--- config.mk ---
export PLATFORM = ihp-sg13g2
export DESIGN_NAME = clk_div_ctrl_flat
export DESIGN_NICKNAME = d
export VERILOG_FILES = /design/src/rtl/clk_div_ctrl_if.sv /design/src/rtl/clk_div_ctrl.sv /design/src/flat_wrapper.sv
export SDC_FILE = /design/constraint.sdc
export NUM_CORES = 1
export LEC_CHECK = 0
export BUFFER_PORTS_ARGS = -buffer_cell sg13g2_buf_1
export CAP_MARGIN = 20
export CORE_MARGIN = 20
export CORE_UTILIZATION = 36
export DETAILED_ROUTE_END_ITERATION = 12
export GPL_TIMING_DRIVEN = 0
export PLACE_DENSITY = 0.57
export REMOVE_ABC_BUFFERS = 1
export SLEW_MARGIN = 20
export SYNTH_ARGS = -nofsm -noshare
export SYNTH_HDL_FRONTEND = slang
export SYNTH_SLANG_ARGS = --single-unit
--- constraint.sdc ---
create_clock -name clk -period 3.71 [get_ports clk]
set_clock_uncertainty 0.1 [all_clocks]
set_input_delay 0.742 -clock clk [delete_from_list [all_inputs] [get_ports clk]]
set_output_delay 0.742 -clock clk [all_outputs]
set_load 0.005 [all_outputs]
--- src/rtl/clk_div_ctrl_if.sv ---
// Configuration channel for clk_div_ctrl.
// Carries the divide-ratio handshake (cfg_valid/cfg_div/cfg_ready) and the
// result pulses (cfg_done/cfg_err).
//
// Handshake: a ratio transfers on a clk posedge where cfg_valid && cfg_ready.
// The master holds cfg_valid and cfg_div stable until that edge. cfg_ready
// stays low while a legal ratio waits in the pending slot.
interface clk_div_ctrl_if #(
  parameter int CNT_W = 8
);
  logic             cfg_valid;
  logic [CNT_W-1:0] cfg_div;
  logic             cfg_ready;
  logic             cfg_done;
  logic             cfg_err;

  modport master (
    output cfg_valid,
    output cfg_div,
    input  cfg_ready,
    input  cfg_done,
    input  cfg_err
  );

  modport slave (
    input  cfg_valid,
    input  cfg_div,
    output cfg_ready,
    output cfg_done,
    output cfg_err
  );
endinterface

--- src/rtl/clk_div_ctrl.sv ---
// Glitch-free run-time programmable clock divider controller.
// The IDLE/RUN/STOPPING sequencer guarantees whole periods only.
// New ratios arrive on clk_div_ctrl_if and apply at period boundaries, or on
// the next edge when the divider is idle.
// Optional feature macro: CLK_DIV_CTRL_ODD_EN. It adds a negedge phase flop
// so that odd ratios give an exact 50% duty cycle. Without it, odd ratios are
// high for H+1 cycles and low for H cycles.
module clk_div_ctrl #(
  parameter int CNT_W       = 8,
  parameter int DEFAULT_DIV = 2
) (
  input  logic             clk,
  input  logic             rst,
  input  logic             run,
  clk_div_ctrl_if.slave    cfg,
  output logic [CNT_W-1:0] cur_div,
  output logic             active,
  output logic             clk_out,
  output logic [1:0]       dbg_state
);

  typedef enum logic [1:0] {
    S_IDLE     = 2'd0,
    S_RUN      = 2'd1,
    S_STOPPING = 2'd2
  } state_t;

  localparam logic [CNT_W-1:0] ONE = CNT_W'(1);
  localparam logic [CNT_W-1:0] TWO = CNT_W'(2);

  state_t           r_state;
  logic [CNT_W-1:0] r_cnt;
  logic [CNT_W-1:0] r_cur;
  logic [CNT_W-1:0] r_pend;
  logic             r_ready;
  logic             r_done;
  logic             r_err;
  logic             r_active;
  logic             r_pos;

  state_t           w_state_nxt;
  logic             w_running;
  logic             w_wrap;
  logic             w_apply;
  logic             w_xfer;
  logic             w_legal;
  logic [CNT_W-1:0] w_div_nxt;
  logic [CNT_W-1:0] w_ceil;
  logic [CNT_W-1:0] w_cnt_nxt;
  logic             w_pos_nxt;
  logic             w_neg;

  // Next-state, counter, boundary and ratio-apply decisions.
  always_comb begin
    w_running   = (r_state != S_IDLE);
    w_wrap      = w_running && (r_cnt == (r_cur - ONE));
    // The pending slot is full exactly when cfg_ready is low.
    w_apply     = !r_ready && (!w_running || w_wrap);
    w_div_nxt   = w_apply ? r_pend : r_cur;
    w_xfer      = cfg.cfg_valid && r_ready;
    w_legal     = (cfg.cfg_div >= TWO);
    w_state_nxt = r_state;
    case (r_state)
      S_IDLE:     w_state_nxt = run ? S_RUN : S_IDLE;
      S_RUN:      w_state_nxt = run ? S_RUN : S_STOPPING;
      S_STOPPING: begin
        if (run)         w_state_nxt = S_RUN;
        else if (w_wrap) w_state_nxt = S_IDLE;
        else             w_state_nxt = S_STOPPING;
      end
      default:    w_state_nxt = S_IDLE;
    endcase
    // When leaving IDLE, the counter is parked at N-1. The next edge is then
    // a boundary, and clk_out rises one cycle after run is sampled.
    w_cnt_nxt = '0;
    if (!w_running) begin
      if (w_state_nxt == S_RUN) w_cnt_nxt = w_div_nxt - ONE;
    end else if (!w_wrap && (w_state_nxt != S_IDLE)) begin
      w_cnt_nxt = r_cnt + ONE;
    end
    // The posedge phase is high for ceil(N/2) counts. The negedge phase
    // trims odd ratios by half a cycle when that phase is enabled.
    w_ceil    = w_div_nxt - (w_div_nxt >> 1);
    w_pos_nxt = w_running && (w_state_nxt != S_IDLE) && (w_cnt_nxt < w_ceil);
  end

  // Sequencer FSM, counter, posedge phase and handshake with registered outputs.
  always_ff @(posedge clk or posedge rst) begin
    if (rst) begin
      r_state  <= S_IDLE;
      r_cnt    <= '0;
      r_cur    <= CNT_W'(DEFAULT_DIV);
      r_pend   <= '0;
      r_ready  <= 1'b1;
      r_done   <= 1'b0;
      r_err    <= 1'b0;
      r_active <= 1'b0;
      r_pos    <= 1'b0;
    end else begin
      r_state  <= w_state_nxt;
      r_cnt    <= w_cnt_nxt;
      r_pos    <= w_pos_nxt;
      r_active <= w_running && (w_state_nxt != S_IDLE);
      r_done   <= 1'b0;
      r_err    <= 1'b0;
      if (w_apply) begin
        r_cur   <= r_pend;
        r_ready <= 1'b1;
        r_done  <= 1'b1;
      end else if (w_xfer) begin
        if (w_legal) begin
          r_pend  <= cfg.cfg_div;
          r_ready <= 1'b0;
        end else begin
          r_err   <= 1'b1;
        end
      end
    end
  end

`ifdef CLK_DIV_CTRL_ODD_EN
  logic r_neg;

  // Negedge phase: low for the second half of count H on odd ratios.
  always_ff @(negedge clk or posedge rst) begin
    if (rst) r_neg <= 1'b1;
    else     r_neg <= !((r_state != S_IDLE) && r_cur[0] && (r_cnt == (r_cur >> 1)));
  end

  assign w_neg = r_neg;
`else
  assign w_neg = 1'b1;
`endif

  assign clk_out       = r_pos & w_neg;
  assign active        = r_active;
  assign cur_div       = r_cur;
  assign cfg.cfg_ready = r_ready;
  assign cfg.cfg_done  = r_done;
  assign cfg.cfg_err   = r_err;
  assign dbg_state     = r_state;

endmodule
--- src/flat_wrapper.sv ---
// flat-port wrapper written by rule: the top's interface ports become plain ports
module clk_div_ctrl_flat 
#(
  parameter int CNT_W       = 8,
  parameter int DEFAULT_DIV = 2
)
  (clk, rst, run, cur_div, active, clk_out, dbg_state, cfg_cfg_valid, cfg_cfg_div, cfg_cfg_ready, cfg_cfg_done, cfg_cfg_err);
  clk_div_ctrl_if #(.CNT_W(CNT_W)) cfg_i ();
  input  logic clk;
  input  logic rst;
  input  logic run;
  output logic [CNT_W-1:0] cur_div;
  output logic active;
  output logic clk_out;
  output logic [1:0] dbg_state;
  input wire logic [$bits(cfg_i.cfg_valid)-1:0] cfg_cfg_valid;
  input wire logic [$bits(cfg_i.cfg_div)-1:0] cfg_cfg_div;
  output wire logic [$bits(cfg_i.cfg_ready)-1:0] cfg_cfg_ready;
  output wire logic [$bits(cfg_i.cfg_done)-1:0] cfg_cfg_done;
  output wire logic [$bits(cfg_i.cfg_err)-1:0] cfg_cfg_err;
  assign cfg_i.cfg_valid = cfg_cfg_valid;
  assign cfg_i.cfg_div = cfg_cfg_div;
  assign cfg_cfg_ready = cfg_i.cfg_ready;
  assign cfg_cfg_done = cfg_i.cfg_done;
  assign cfg_cfg_err = cfg_i.cfg_err;
  clk_div_ctrl #(.CNT_W(CNT_W), .DEFAULT_DIV(DEFAULT_DIV)) u_core (.clk(clk), .rst(rst), .run(run), .cfg(cfg_i), .cur_div(cur_div), .active(active), .clk_out(clk_out), .dbg_state(dbg_state));
endmodule
Word-level counts from Yosys, hierarchy flattened
Index checks and enable logic that the tools add are counted.
Widths: inputs -> output; s select.
Storage, ports and cells
  logic and storage cells: 53
  output and inout port bits: 15
  bits of input ports: 12
  bits in registers: 31
Cells by class
  equality and inequality tests: 4
  bitwise gates (word level): 1
  reductions and logical operators: 17
  $lt $le $gt $ge: 2
  add/subtract/negate cells: 4
  multiplexer cells: 16
Operator list (number)
  $mux 8: 4
  $sub 8x1->8 const B: 2
  $add 8x1->8 const B: 1
  $eq 8x8->1: 1
  $ge 8x2->1 const B: 1
  $lt 8x8->1: 1
  $mux 1: 8
  $reduce_bool 2->1: 4
  $sub 8x7->8: 1
  $logic_and 1x1->1: 6
  $mux 2: 3
  $pmux 2 s3: 1
  $eq 2x1->1 const B: 2
  $logic_not 1->1: 3
  $reduce_and 3->1: 1
  $eq 2x2->1 const B: 1
  $logic_not 2->1: 1
  $reduce_and 2->1: 1
  $logic_or 1x1->1: 1
  $not 1->1: 1

Logic depth before layout (Yosys ltp)
Gate-level depths: netlist (run 1).
  depth after elaboration: 12
  mapped depth: 16
  depth with buffers taken out: 14

Worst setup path after synthesis (run 1)
No wires, ideal clock.
  kind: input to register
  start point: in run
  end point: reg u_core.r_pos
  setup slack: 1.565 ns
  setup time: 0.125 ns
  path buffers: 1
  arrival time: 1.921 ns
  required time: 3.485 ns
  cell stages on the path: 12
  cells stage by stage: and2_1 -> buf_1 -> nand2_1 -> a21oi_1 -> mux2_1 -> mux2_1 -> a221oi_1 -> a21o_1 -> a221oi_1 -> nor2_1 -> a221oi_1 -> o21ai_1
Between the ends
  word-level cells in the longest chain between the ends: 8
  elaborated cells on any way between the ends: 13
  classes of those cells: order compare (1); eq/ne (1); mux (7); reduce/logical (4)
Ends and longest elaborated chain
  start: declaration: line flat_wrapper.sv:11  | input logic run;
  $mux 2, or another cell as far along: line clk_div_ctrl.sv:67  | if (run) w_state_nxt = S_RUN;
  $pmux 2 s3 *: line clk_div_ctrl.sv:63  | case (r_state)
  $reduce_bool 2->1: line clk_div_ctrl.sv:78, clk_div_ctrl.sv:84
  $logic_and 1x1->1: line clk_div_ctrl.sv:78  | end else if (!w_wrap && (w_state_nxt != S_IDLE)) begin
  $mux 8: line clk_div_ctrl.sv:78
  $mux 8: line clk_div_ctrl.sv:76  | if (!w_running) begin
  $lt 8x8->1: line clk_div_ctrl.sv:84  | w_pos_nxt = w_running && (w_state_nxt != S_IDLE) && (w_cnt_nxt < w_ceil);
  $logic_and 1x1->1 *: line clk_div_ctrl.sv:84
  via u_core.w_pos_nxt: line clk_div_ctrl.sv:50  | logic w_pos_nxt;
  end signal: assignment: line clk_div_ctrl.sv:102  | r_pos <= w_pos_nxt;
  end: declaration: line clk_div_ctrl.sv:39  | logic r_pos;
Mark *: on every way through the listed nets, which the timed path passes. The rest lies on a longest branch.
A chain may end at the register's enable or synchronous reset.

Final worst setup path (run 1)
  start point: reg u_core.r_cur[2], in the netlist u_core.cur_div[2]
  end point: reg u_core.r_pos
Between the ends
  word-level cells in the longest chain between the ends: 12
  elaborated cells on any way between the ends: 21
  classes of those cells: add/sub (3); order compare (1); eq/ne (2); mux (7); reduce/logical (8)
Ends and longest elaborated chain
  start: declaration: line clk_div_ctrl.sv:33  | logic [CNT_W-1:0] r_cur;
  start signal: assignment: line clk_div_ctrl.sv:92  | r_cur <= CNT_W'(DEFAULT_DIV);
  start signal: assignment: line clk_div_ctrl.sv:107  | r_cur <= r_pend;
  branches (longest 11 deep; another with $sub 8x1->8)
  $logic_and 1x1->1 *: line clk_div_ctrl.sv:84
  via u_core.w_pos_nxt: line clk_div_ctrl.sv:50
Mark *: on every way through the listed nets, which the timed path passes.

==> key figures, run 1 <==
Timing
  • Max-fanout violation count: 0
  • Hold Fails Final Rpt: 0
  • Max-slew violations: 0
  • Fin crit period: 3.24 ns
  • Tcrit/Tclk final: between 80 and 90%
  • Slew HR: slightly below 90%
  • Max Fclk: 309 MHz
  • Final Setup Violations: 0
  • Setup_tns: 0 ns
  • Unrepaired setup endpoints after global routing: no
  • Slew @ Worst Pin: ~0.28 ns

Die
  • Io pins: 27
  • TAP cells: 0
  • Core ar.: between 10000 and 15000 um2
  • Row count: 27
  • Die X: between 100 and 150 um
  • Die H: 146 um
  • Initial core utilization: between 30% and 40%
  • Full die area: roughly 21000 um2

Routing
  • Final wirelength: about 8 mm
  • Top Metal Used: Metal4
  • Routed wl Metal4: approximately 140 um
  • Via-to-Cell Ratio: a little over 6
  • Final antenna-violating net count: 0
  • Metal3 wire len: around 3.8 mm
  • Metal2 wire length: ~4.2 mm
  • Drc violations: 0
  • Vias post-DR: 2022
  • Pre-antenna DRT Iters: 4
  • Drt first-iter violations: between 100 and 150
  • DR WL/cell: ~25 um

Hold path
  • Min-delay worst type: reg2reg
  • Hold_sp: u_core.r_pend[6]$_DFFE_PP0P_
  • Worst Hold Path EP: u_core.r_pend[6]$_DFFE_PP0P_
  • Hold-critical path depth: 2

Clock tree
  • CTS Buf Count: 9
  • CTS Hold Bufs: 0
  • CTS Sinks: 31
  • Clock Tree Buf Depth: 2
  • CTS root buf: buf_4
  • Worst-Skew Late Latency: roughly 0.22 ns
  • H-tree depth: 3
  • Setup bufs post-CTS: 0
  • Post_cts resized: 0
  • TritonCTS clock tree: built
  • Worst-path clk slew: around 0.040 ns

Worst setup path
  • Crit path cell chain: buf_1 > buf_1 > nor2_1 > nand4_1 > mux2_1 > a21oi_2 > a21oi_2 > buf_1 > inv_4 > buf_1 > a22oi_1 > buf_1 > buf_1 > nand2b_1 > a221oi_1 > a221oi_1 > a21oi_1 > nor3_1 > o21ai_1
  • CP most frequent cell: buf_1
  • Worst Path Buf+Inv: 7
  • WS Path Type: reg2reg
  • Worst r2r dst: u_core.r_pos$_DFF_PP0_
  • Worst reg2reg setup slack: about 0.47 ns
  • R2R depth: 19
  • CP Data Arrival Time: 3.23 ns
  • CP Max Fanout: 8
  • Setup crit start kind: flop
  • CP max-delay cell: a221oi_1
  • Req. time, crit path: ~3.7 ns
  • Critical path's top delay family: buffers and inverters
  • Max stage delay on crit path: 0.30 ns
  • Crit. End Element: flop
  • RR Startpoint: u_core.cur_div[2]$_DFF_PP0_

Global routing
  • First-pass GRT wire length: around 13 mm
  • Gr usage total: ~5.3%
  • Congestion Overflow GR: 0
  • Pin count of the biggest net entering global routing: 9
  • Initial antenna violation count: 0
  • Vias in the first global route: a little over 2000

Synthesis
  • Syn Inst Count: 282
  • Synth unique cells: 32
  • #FFs+latches synth: 31
  • Syn. warnings: 1
  • Largest cells by area after synthesis: dfrbpq_1 (38%), mux2_1 (6.3%), nand2_1 (5.4%)
  • Mapped Avg Cell Area: between 10 and 15 um2
  • Main synth FF type: dfrbpq_1
  • Yosys top cell area share: 37.8%
  • Synth area leader: dfrbpq_1
  • Seq/Total Area, Yosys: between 30% and 40%
  • Mapped Area: between 4000 and 5000 um2

Finish
  • Layout area overhead: 8.90%
  • Post-layout net count: roughly 340
  • Finished Layout Cells: ~330
  • Multi-input logic area: roughly 2200 um2
  • Layout cell share with drive strength beyond 1: about 4.6%
  • FF/Latch Area: 1520 um2
  • Antenna diode count: 0
  • Fillers: a little over 700

Flow run
  • Max-cap violations: 0

Power and ir drop
  • Power Density: around 380 nW/um2
  • Cell leakage power: roughly 410 nW
  • Worst vdd ir: slightly above 4 mV

Placed design
  • Port bufs: 26
  • # placed instances: about 320
  • Gpl congestion: ~0.49
  • DPL Wire Length: 6.56 mm

Run status
  • Status: completed
[registers in the layout, indices dropped and copies added (netlist names)]
signal and flops:
u_core.active 1, u_core.cfg.cfg_done 1, u_core.cfg.cfg_err 1, u_core.cfg.cfg_ready 1, u_core.cur_div 8, u_core.dbg_state 2
u_core.r_cnt 8, u_core.r_pend 8, u_core.r_pos 1
[worst max-delay path by stage]
stage	from	end	slack [ns]	cells after the start
floorplan	u_core.cur_div[2]$_DFF_PP0_	u_core.r_pos$_DFF_PP0_	1.32	13
global placement	u_core.cur_div[2]$_DFF_PP0_	u_core.r_pos$_DFF_PP0_	0.79	13
detailed placement	u_core.cur_div[2]$_DFF_PP0_	u_core.r_pos$_DFF_PP0_	0.54	19
CTS	u_core.cur_div[2]$_DFF_PP0_	u_core.r_pos$_DFF_PP0_	0.51	19
global route	u_core.cur_div[2]$_DFF_PP0_	u_core.r_pos$_DFF_PP0_	0.21	19
finish	u_core.cur_div[2]$_DFF_PP0_	u_core.r_pos$_DFF_PP0_	0.47	19
[placed cells by master (no fill, tap or decap), drive strengths merged, types with 10 or more instances in the layout]
master and instances:
inv 29, o21ai 22, xnor2 10, nand2b 10
mux2 16, buf 53, nand2 30, nand3 10
a21oi 22, dfrbpq 31, nor2 17, and2 10
nor3 12
[routing by layer]
layer,GRT usage [%],vias up
Metal5,0,-
Metal4,0,0
Metal3,8.96,27
Metal2,12.9,893
Metal1,-,1102
[per-stage QoR]
stage / total power [mW] / worst slack, ns / area (um2) / util (%) / hold slack (ns)
final: 1.67 / 0.471 / 4370 / 40.8 / 0.204
after CTS: 1.67 / 0.515 / 4370 / 40.8 / 0.212
after global placement: 1.46 / 0.788 / 4110 / 38.3 / 0.196
after global routing: 1.78 / 0.211 / 4370 / 40.8 / 0.225
after floorplan: 1.28 / 1.32 / 3920 / - / 0.174
after detailed placement: 1.50 / 0.540 / 4240 / 39.5 / 0.202
[kinds of logic after synthesis]
kind of cell | after synthesis | synth area share (%)
AO/OA/AOI/OAI | 61 | 15.6
XOR/XNOR | 14 | 5.06
buffers and inverters | 36 | 6.37
flip-flops | 31 | 37.8
multiplexers | 16 | 7.32
AND/OR/NAND/NOR | 124 | 27.8
[cell usage after synthesis (9+ instances only)]
cell type,n
nand2b_1,10
xnor2_1,10
inv_1,27
nand2_1,30
a21oi_1,20
nor3_1,12
nand4_1,9
o21ai_1,22
nor2_1,17
mux2_1,14
nand3_1,10
and2_1,10
dfrbpq_1,31
[report_power, final]
part / switching [mW] / internal (mW)
combinational: 0.431 / 0.334
clock: 0.0799 / 0.0893
sequential: 0.0890 / 0.642
total: 0.599 / 1.07
[final cells by class]
class                      instances  share of cell area, %
clock buffer                       9                   2.99
clock inverter                     1                  0.124
inverter                          28                   3.61
multi-input combinational        215                   51.2
sequential                        31                   34.7
timing repair buffer              44                   7.30
[tightest hold or removal path, cell delays in order, from the launching register on]
cell and delay [ns]:
dfrbpq_1 0.17, inv_1 0.04, o21ai_1 0.06
No activity file was read; power rests on OpenSTA's default activity.
==> inputs of run 2 (changes only) <==
--- a/config.mk
+++ b/config.mk
@@ -11,7 +11,7 @@
 export CORE_UTILIZATION = 36
 export DETAILED_ROUTE_END_ITERATION = 12
 export GPL_TIMING_DRIVEN = 0
-export PLACE_DENSITY = 0.57
+export PLACE_DENSITY = 0.59
 export REMOVE_ABC_BUFFERS = 1
 export SLEW_MARGIN = 20
 export SYNTH_ARGS = -nofsm -noshare
==> constraint.sdc (replaced) <==
create_clock -name clk -period 2.7 [get_ports clk]
set_clock_uncertainty 0.1 [all_clocks]
set_input_delay 0.54 -clock clk [delete_from_list [all_inputs] [get_ports clk]]
set_output_delay 0.54 -clock clk [all_outputs]
set_load 0.005 [all_outputs]
==> run 2 against run 1 <==
Compared with the run above:
- worst setup slack worse by 0.35 ns
- total power rose by 44%
- first-iteration DRC count is 2.8% higher
- sequential cell count unchanged
- die area is the same
- clock power up 37%
- register-to-register slack lost 0.35 ns
- critical path depth fell by 1
- critical endpoint unchanged
- largest cell class unchanged
- highest routed layer unchanged
==> key figures, run 2 (synthesized netlist as in run 1, its figures left out) <==
Worst setup path
  • CP Max Fanout: 8
  • Worst r2r dst: u_core.r_pos$_DFF_PP0_
  • R2R depth: 18
  • Crit path from: u_core.cur_div[2]$_DFF_PP0_
  • Worst reg2reg setup slack: 0.12 ns
  • Worst setup path end: u_core.r_pos$_DFF_PP0_
  • Max stage delay on crit path: approximately 0.23 ns
  • Critical path's top delay family: simple AND/OR/NAND/NOR gates
  • CP Data Arrival Time: between 2 and 3 ns
  • CP max-delay cell: dfrbpq_1
  • Setup crit start kind: flop
  • WS Path Type: reg2reg
  • Crit path cell chain: buf_4 > buf_4 > nor2_1 > or3_1 > a22oi_1 > and3_1 > a21oi_2 > buf_8 > inv_4 > buf_2 > mux2_1 > a221oi_1 > and4_1 > a221oi_1 > buf_2 > nor2_1 > a221oi_1 > o21ai_1
  • Crit. End Element: flop
  • RR Startpoint: u_core.cur_div[2]$_DFF_PP0_
  • CP most frequent cell: a221oi_1
  • Cell count along the critical path: 18
  • Worst Path Buf+Inv: 6
  • Req. time, crit path: roughly 2.7 ns

Clock tree
  • Worst-path clk slew: 0.04 ns
  • Clock Tree Buf Depth: 2
  • CTS Hold Bufs: 0
  • Worst-Skew Late Latency: 0.22 ns
  • CTS root buf: buf_4
  • TritonCTS clock tree: built
  • H-tree depth: 3
  • CTS Buf Count: 9
  • CTS Sinks: 31

Die
  • Initial core utilization: about 37%
  • TAP cells: 0
  • Die H: approximately 150 um
  • Row count: 27
  • Die X: 146 um
  • Io pins: 27
  • Full die area: about 21000 um2
  • Core ar.: between 10000 and 15000 um2

Power and ir drop
  • Worst vdd ir: around 3.3 mV
  • Power Total: about 2.4 mW
  • Cell leakage power: 400 nW
  • Power Density: ~530 nW/um2

Global routing
  • First-pass GRT wire length: 12.8 mm
  • Initial antenna violation count: 0
  • Vias in the first global route: between 2000 and 2500
  • Gr usage total: about 5.4%
  • Congestion Overflow GR: 0
  • Pin count of the biggest net entering global routing: 9

Placed design
  • Post-placement setup slack: -0.287 ns
  • DPL Wire Length: 6.46 mm
  • Port bufs: 26
  • Gpl congestion: 0.482

Routing
  • DR WL/cell: 24.1 um
  • Via-to-Cell Ratio: between 6 and 7
  • Final wirelength: around 8.2 mm
  • Final antenna-violating net count: 0
  • Drt first-iter violations: approximately 110
  • Pre-antenna DRT Iters: 4
  • Drc violations: 0
  • Vias post-DR: between 2000 and 2500

Finish
  • Most common cell after layout, fill and taps aside: buf_1
  • Layout cell share with drive strength beyond 1: 8.80%
  • Layout area overhead: 13.3%
  • Multi-input logic area: roughly 2300 um2
  • FF/Latch Area: ~1500 um2
  • Commonest cells after routing, fill and taps aside: buf_1 (48), nand2_1 (30), dfrbpq_1 (29)
  • Core Util, Final: approximately 42%
  • Post-layout net count: around 350
  • Antenna diode count: 0
  • Fillers: between 600 and 700

Flow run
  • Max-cap violations: 0

Timing
  • Max Fclk: 388 MHz
  • Fin crit period: 2.58 ns
  • Worst hold slack: about 0.20 ns
  • Slew @ Worst Pin: 0.275 ns
  • Hold Fails Final Rpt: 0
  • Slew HR: slightly below 90%
  • Tcrit/Tclk final: a little over nine tenths
  • Fin worst setup slack: between 0.1 and 0.15 ns
  • Unrepaired setup endpoints after global routing: no
  • Final Setup Violations: 0
  • Max-fanout violation count: 0
  • Max-slew violations: 0

Run status
  • Status: completed

Hold path
  • Min-delay worst type: reg2reg
## run 2: cell types whose count changed in the layout (fill, tap and decap cells not counted), sizes merged
cell / previous run / this run
buf: 53 / 66
## run 2: area by class of cell
type | count | share of cell area (%)
Sequential cell | 31 | 33.5
Clock buffer | 9 | 2.87
Timing Repair Buffer | 57 | 10.4
Multi-Input combinational cell | 215 | 49.6
Inverter | 28 | 3.47
Clock inverter | 1 | 0.120
## run 2: repair_timing
item	CTS	global route
cloned	0	0
endpoints found under the setup margin	1	1
gates resized for setup	9	12
pin swaps	2	8
setup buffers	6	7
## run 2: through the flow
stage | cells | cell area [um2] | TNS [ns]
2_1_floorplan | 274 | 3920 | 0
3_3_place_gp | 300 | 4110 | -0.226
3_5_place_dp | 318 | 4240 | -0.287
4_1_cts | 334 | 4440 | 0
5_1_grt | 341 | 4550 | 0
6_report | 341 | 4550 | 0
## run 2: worst min-delay path by stage
stage	to	from	cells past startpoint	slack [ns]
after floorplan	u_core.cur_div[1]$_DFF_PP1_	u_core.r_pend[1]$_DFFE_PP0P_	1	0.17
after global placement	u_core.cur_div[1]$_DFF_PP1_	u_core.r_pend[1]$_DFFE_PP0P_	1	0.19
after detailed placement	u_core.r_pend[6]$_DFFE_PP0P_	u_core.r_pend[6]$_DFFE_PP0P_	2	0.20
after CTS	u_core.cur_div[1]$_DFF_PP1_	u_core.r_pend[1]$_DFFE_PP0P_	1	0.21
after global routing	u_core.cur_div[1]$_DFF_PP1_	u_core.r_pend[1]$_DFFE_PP0P_	1	0.23
final	u_core.cur_div[1]$_DFF_PP1_	u_core.r_pend[1]$_DFFE_PP0P_	1	0.20
## run 2: power by group
part	total [mW]	switching, mW	internal (mW)
Clock	0.233	0.110	0.123
Sequential	1.01	0.127	0.885
Combinational	1.16	0.616	0.541
## run 2: routing by layer
| metal | vias up | wire, um | global-route usage (%) |
|---|---|---|---|
| Metal5 | - | 0 | 0 |
| Metal3 | 44 | 3680 | 8.83 |
| Metal2 | 948 | 4320 | 13.1 |
| Metal1 | 1126 | - | - |
| Metal4 | 0 | 229 | 0 |
